## config.mk

```make
export PLATFORM = ihp-sg13g2
export DESIGN_NAME = var_len_packer
export DESIGN_NICKNAME = d
export VERILOG_FILES = /design/src/rtl/ebpc_pkg.sv /design/src/rtl/var_len_packer.sv
export SDC_FILE = /design/constraint.sdc
export NUM_CORES = 1
export LEC_CHECK = 0
export BUFFER_PORTS_ARGS = -buffer_cell sg13g2_buf_2
export CAP_MARGIN = 20
export CORE_MARGIN = 30
export CORE_UTILIZATION = 60
export DETAILED_ROUTE_END_ITERATION = 16
export PLACE_DENSITY = 0.84
export SLEW_MARGIN = 10
export SYNTH_ARGS = -nofsm -noshare
export SYNTH_HDL_FRONTEND = slang
export SYNTH_SLANG_ARGS = --single-unit
export TNS_END_PERCENT = 50
```

## constraint.sdc

```tcl
create_clock -name clk_i -period 2 [get_ports clk_i]
set_input_delay 0.2 -clock clk_i [delete_from_list [all_inputs] [get_ports clk_i]]
set_output_delay 0.2 -clock clk_i [all_outputs]
set_load 0.01 [all_outputs]
```

## src/rtl/ebpc_pkg.sv

```systemverilog
// Shared types for the encoder back end.
// Holds the packer FSM state encoding.
package ebpc_pkg;

  typedef enum logic {
    PK_RUN,
    PK_FLUSH
  } packer_state_t;

endpackage

```

## src/rtl/var_len_packer.sv

```systemverilog
// Packs MSB-aligned variable-length codewords into OUT_W-bit words.
// Define EBPC_PACKER_PADCNT_EN to add the pad_bits_o output.
module var_len_packer
  import ebpc_pkg::*;
#(
  parameter int IN_W  = 8,
  parameter int OUT_W = 8
) (
  input  logic                       clk_i,
  input  logic                       rst_ni,
  input  logic [IN_W-1:0]            data_i,
  input  logic [$clog2(IN_W+1)-1:0]  len_i,
  input  logic                       flush_i,
  input  logic                       vld_i,
  output logic                       rdy_o,
  output logic [OUT_W-1:0]           data_o,
  output logic                       last_o,
  output logic                       vld_o,
  input  logic                       rdy_i,
  output logic                       idle_o
`ifdef EBPC_PACKER_PADCNT_EN
  ,
  output logic [$clog2(OUT_W)-1:0]   pad_bits_o
`endif
);

  localparam int BUF_W = IN_W + OUT_W;
  localparam int CNT_W = $clog2(BUF_W + 1);
  localparam int LEN_W = $clog2(IN_W + 1);
  localparam logic [CNT_W-1:0] OUT_C = CNT_W'(OUT_W);

  packer_state_t    state_q, state_d;
  logic [BUF_W-1:0] buf_q, buf_d;
  logic [CNT_W-1:0] cnt_q, cnt_d;

  logic             run;
  logic             pop;
  logic             acc;
  logic [CNT_W-1:0] avail;
  logic [IN_W-1:0]  code_m;
  logic [BUF_W-1:0] code_ext;
  logic [BUF_W-1:0] buf_sh;

  assign run    = (state_q == PK_RUN);
  assign vld_o  = run ? (cnt_q >= OUT_C)
                      : (cnt_q != '0);
  assign last_o = !run && (cnt_q != '0)
                && (cnt_q <= OUT_C);
  assign data_o = buf_q[BUF_W-1 -: OUT_W];

  assign pop = vld_o && rdy_i;

  // A flush pop of a short final word empties the buffer.
  assign avail = !pop ? cnt_q
               : (cnt_q > OUT_C) ? cnt_q - OUT_C
               : '0;

  assign rdy_o  = run && (avail < OUT_C);
  assign acc    = vld_i && rdy_o;
  assign idle_o = run && (cnt_q == '0) && !acc;

  assign code_m   = data_i & ~({IN_W{1'b1}} >> len_i);
  assign code_ext = {code_m, {OUT_W{1'b0}}} >> avail;
  assign buf_sh   = pop ? (buf_q << OUT_W) : buf_q;

  always_comb begin
    state_d = state_q;
    buf_d   = buf_sh;
    cnt_d   = avail;
    case (state_q)
      PK_RUN: begin
        if (acc) begin
          buf_d = buf_sh | code_ext;
          cnt_d = avail + CNT_W'(len_i);
        end
        if (flush_i && rdy_o && cnt_d != '0) begin
          state_d = PK_FLUSH;
        end
      end
      PK_FLUSH: begin
        if (pop && cnt_q <= OUT_C) begin
          buf_d   = '0;
          cnt_d   = '0;
          state_d = PK_RUN;
        end
      end
      default: begin
        buf_d   = '0;
        cnt_d   = '0;
        state_d = PK_RUN;
      end
    endcase
  end

  always_ff @(posedge clk_i or negedge rst_ni) begin
    if (!rst_ni) begin
      state_q <= PK_RUN;
      buf_q   <= '0;
      cnt_q   <= '0;
    end else begin
      state_q <= state_d;
      buf_q   <= buf_d;
      cnt_q   <= cnt_d;
    end
  end

`ifdef EBPC_PACKER_PADCNT_EN
  localparam int PAD_W = $clog2(OUT_W);

  assign pad_bits_o = last_o
                    ? PAD_W'(OUT_C - cnt_q)
                    : '0;
`endif

`ifndef SYNTHESIS
  logic [BUF_W-1:0] low_mask;

  assign low_mask = {BUF_W{1'b1}} >> cnt_q;

  a_len : assert property (
    @(posedge clk_i) disable iff (!rst_ni)
    vld_i |-> (len_i <= LEN_W'(IN_W)));

  a_cnt : assert property (
    @(posedge clk_i) disable iff (!rst_ni)
    cnt_q <= CNT_W'(BUF_W - 1));

  a_clean : assert property (
    @(posedge clk_i) disable iff (!rst_ni)
    (buf_q & low_mask) == '0);
`endif

endmodule

```

# Word-level counts from Yosys, hierarchy flattened
# Cells that the tools add are included.
# classes
addsub,2
multipliers,0
n_div,0
magnitude_cmp,4
n_eq_ne,0
shifts,2
mux,14
n_bitwise,4
n_reduce_logical,14
# op_table
cell,n
16-bit 2-to-1 mux,3
16-bit one-hot mux with 2 select lines,1
5-bit 2-to-1 mux,5
16-bit bitwise OR,1
16-bit by 5-bit right shift with 16-bit output,1
1-bit logical AND,10
5-bit one-hot mux with 2 select lines,1
5-bit nonzero test,2
8-bit bitwise AND,1
8-bit NOT,1
"8-bit by 4-bit right shift with 8-bit output, first input constant",1
5-bit by 4-bit adder with 5-bit output,1
"5-bit by 4-bit >= comparator with 1-bit output, second input constant",1
"5-bit by 4-bit greater-than comparator with 1-bit output, second input constant",1
"5-bit by 4-bit less-or-equal comparator with 1-bit output, second input constant",1
5-bit logical NOT,1
"5-bit by 4-bit less-than comparator with 1-bit output, second input constant",1
"5-bit by 4-bit subtractor with 5-bit output, second input constant",1
1-bit 2-to-1 mux,3
1-bit one-hot mux with 2 select lines,1
1-bit logical NOT,1
1-bit NOT,1
# word_totals
ff_bits,22
latch_bits,0
ramBits,0
mem_bits_ro,0
in_bits,17
word_cells,43
mem_count,0

# Depth between registers and ports, before layout
# logic_depth
word_depth,13
depth_mapped,9
depth_no_buf,6

# Worst setup path before layout
# No wires, ideal clock.
# synth_timing
kind,register to register
from,register cnt_q[4]
to,register buf_q[8]
setup_time_ns,0.120
t_arrival_ns,1.202
required_time_ns,1.880
setup_slack_ns,0.678
stages_incl_launch_ff,9
path_buffers,2
synth_period_minus_slack_ns,1.322
cell_sequence,dfrbpq_1 > or2_1 > buf_4 > o21ai_1 > buf_8 > mux2_1 > mux2_2 > nand2b_1 > nand3_1
# synth_between
elab_chain_len,9
word_cells_on_any_way,19
classes_between,1 x add/sub; 4 x order compare; 1 x shift; 7 x mux; 1 x bitwise; 5 x reduce/logical
# synth_lines
item,line,source
"start, declared",var_len_packer.sv:34,"logic [CNT_W-1:0] cnt_q, cnt_d;"
"start signal, assigned",var_len_packer.sv:103,cnt_q <= cnt_d;
branches (longest 8 deep; another with 5-bit by 4-bit >= comparator with 1-bit output),n/a,
16-bit one-hot mux with 2 select lines (*),var_len_packer.sv:70,case (state_q)
via buf_d[8],var_len_packer.sv:33,"logic [BUF_W-1:0] buf_q, buf_d;"
"end signal, assigned",var_len_packer.sv:102,buf_q <= buf_d;
"end, declared",var_len_packer.sv:33,
# Mark *: on every way through the listed nets, which the timed path passes.

# Worst setup path after layout
# Same ends and word-level chain as after synthesis.

==> metrics.csv <==
metric,value,unit
status,"finished, final reports clean",
worst vdd ir,5.794,mV
hpwl dp,5.070,mm
cts repair resizes,0,
die area,17140,um2
TritonCTS Buffers,5,
fmax,679.9,MHz
CP endpoint,buf_q[8]$_DFF_PN0_,
number of vias per cell,6.341,
Cells after Synth,221,
Hold Crit Depth,3,
worst-case reg-to-reg path depth,6,
CP max FO,8,
share of cells above drive strength 1,0.1389,
drt first pass iters,4,
Pwr Density,596.6,nW/um2
# rows,18,
Slew Limit Headroom,0.8425,
Final min period,1.471,ns
Fin Clk Skew,0.003305,ns
vias in the first global route,1610,
Layout area overhead,9.195,%
"commonest non-fill, non-tap cell in the layout",o21ai_1,
first-pass GRT wire length,9.842,mm
initial antenna violation count,0,
Clock transition at path regs,0.04,ns
later-pin clock latency in the skew report,0.19,ns
"commonest non-fill, non-tap cells in the layout","o21ai_1, buf_2, dfrbpq_1",
chip width,130.9,um
CTS tree,done,
CP Data Required Time,2.07,ns
RePlAce Congestion,0.5178,
buffers added on ports,28,
largest net degree at the start of global routing,9,
DR DRC count,0,
sequential area share after synthesis,0.3570,
postcts setup bufs,0,
DR iter-0 viols,134,
final WL,6.191,mm
hold_ws,0.1828,ns
Reg-to-Reg End,buf_q[8]$_DFF_PN0_,
grt Metal4 use,0,
GR Util All Layers,0.04909,
grt ovf,0,
RSZ-0062 raised after global routing,false,
Die Y,130.9,um
Tightest Hold Check Type,in -> reg,
# clock sinks,22,
Leakage,0.1097,uW
# Taps,0,
Post-Route Utilization,0.6867,
Critical R2R Launch,cnt_q[4]$_DFF_PN0_,
clk root buf,buf_4,
worst-margin pin slew,0.3949,ns
Max Buffers Root-to-Sink,2,
Metal2 Track Usage GR,0.1188,
maxcap violations,0,
CP Class,reg -> reg,
H-tree depth,2,
Final Max Slew Viols,0,
hold_buf cts,0,
GRT busiest layer,Metal2,
crit end category,flip-flop,
WP data arrival,1.54,ns
Layout Nets,269,
initial core utilization,0.6289,
IO Count,29,
Final Cycle Share,0.7354,
Syn Std Cell Area,3019,um2
Unique masters post-synth,29,
core area,4801,um2
via count,1598,
"antenna viol nets, final",0,
syn_nets,238,
"Hold Vio Cnt, Final",0,
total power,1967,uW
yosys synthesis warning count,1,
Startpoint Class,flip-flop,
Synth Register Bits,22,
DR WL/cell,24.57,um
Setup Viol. Count Final,0,
Metal3 usage,0.08164,
R2R setup slack,0.53,ns
Fin Setup TNS,0,ns
max-fanout violation count,0,
# diodes,0,
CP Launch Point,cnt_q[4]$_DFF_PN0_,
Syn Area/Cell,13.66,um2
## area by class of cell
| cell class | instances | area (um2) |
|---|---|---|
| Fill cell | 246 | 1504 |
| Sequential cell | 22 | 1078 |
| Multi-Input combinational cell | 167 | 1696 |
| Timing Repair Buffer | 46 | 384.7 |
| Inverter | 10 | 54.43 |
| Clock inverter | 2 | 10.89 |
| Clock buffer | 5 | 72.58 |
## logic make-up after synthesis
| logic type | after synthesis | share of synthesized area |
|---|---|---|
| buf+inv | 32 | 0.08114 |
| xor+xnor | 6 | 0.02885 |
| simple gates | 96 | 0.2819 |
| mux | 13 | 0.07874 |
| flops | 22 | 0.3570 |
| compound gates | 52 | 0.1724 |
## flip-flops by register name (all words and copies together) (netlist names)
| name | flops |
|---|---|
| buf_q | 16 |
| state_q | 1 |
| cnt_q | 5 |
## synthesized netlist by cell type (all sizes together)
cell | n | share of area
inv | 10 | 0.018
o21ai | 29 | 0.087
dfrbpq | 22 | 0.36
nand2 | 20 | 0.049
or3 | 2 | 0.0084
xor2 | 1 | 0.0048
nand4 | 3 | 0.011
or2 | 8 | 0.024
xnor2 | 5 | 0.024
and2 | 8 | 0.024
a22oi | 10 | 0.036
nand2b | 11 | 0.033
and3 | 2 | 0.0084
nor2 | 13 | 0.031
nor2b | 2 | 0.0060
a21oi | 6 | 0.018
a221oi | 3 | 0.014
buf | 22 | 0.063
nor4 | 3 | 0.011
mux2 | 13 | 0.079
a21o | 4 | 0.017
and4 | 2 | 0.0096
nand3 | 10 | 0.030
nor3 | 12 | 0.036
## how the worst min path moves through the flow
stage                            start            endpoint  slack, ns
floorplan           buf_q[0]$_DFF_PN0_  buf_q[0]$_DFF_PN0_       0.25
global placement    buf_q[0]$_DFF_PN0_  buf_q[0]$_DFF_PN0_       0.27
detailed placement  buf_q[0]$_DFF_PN0_  buf_q[0]$_DFF_PN0_       0.28
CTS                            flush_i   state_q$_DFF_PN0_       0.18
global route                   flush_i   state_q$_DFF_PN0_       0.19
finish                         flush_i   state_q$_DFF_PN0_       0.18
## report_power, final
group          internal (uW)  total (uW)  switching [uW]
clock network           95.1         191            96.2
registers                811         875            63.6
logic                    386         901             514
## per-layer routing
metal / vias up / part of all wire / wire (um)
Metal1: 844 / - / -
Metal2: 721 / 0.51 / 3154
Metal3: 31 / 0.47 / 2924
Metal4: 2 / 0.018 / 109
Metal5: - / 0.00032 / 2
## critical path: stages, from the launching register on
cell      delay, ns
dfrbpq_1       0.24
or2_1          0.20
o21ai_1        0.36
buf_1          0.21
mux2_1         0.20
or2_1          0.12
nand3_1        0.03
## metrics by stage
step | std cells | instance area [um2] | setup slack [ns]
after floorplan | 221 | 3019 | 0.6784
after global placement | 245 | 3213 | 0.5806
after detailed placement | 245 | 3213 | 0.5572
after CTS | 252 | 3297 | 0.5404
after global routing | 252 | 3297 | 0.3940
final | 252 | 3297 | 0.5293
No activity file was read; power rests on OpenSTA's default activity.
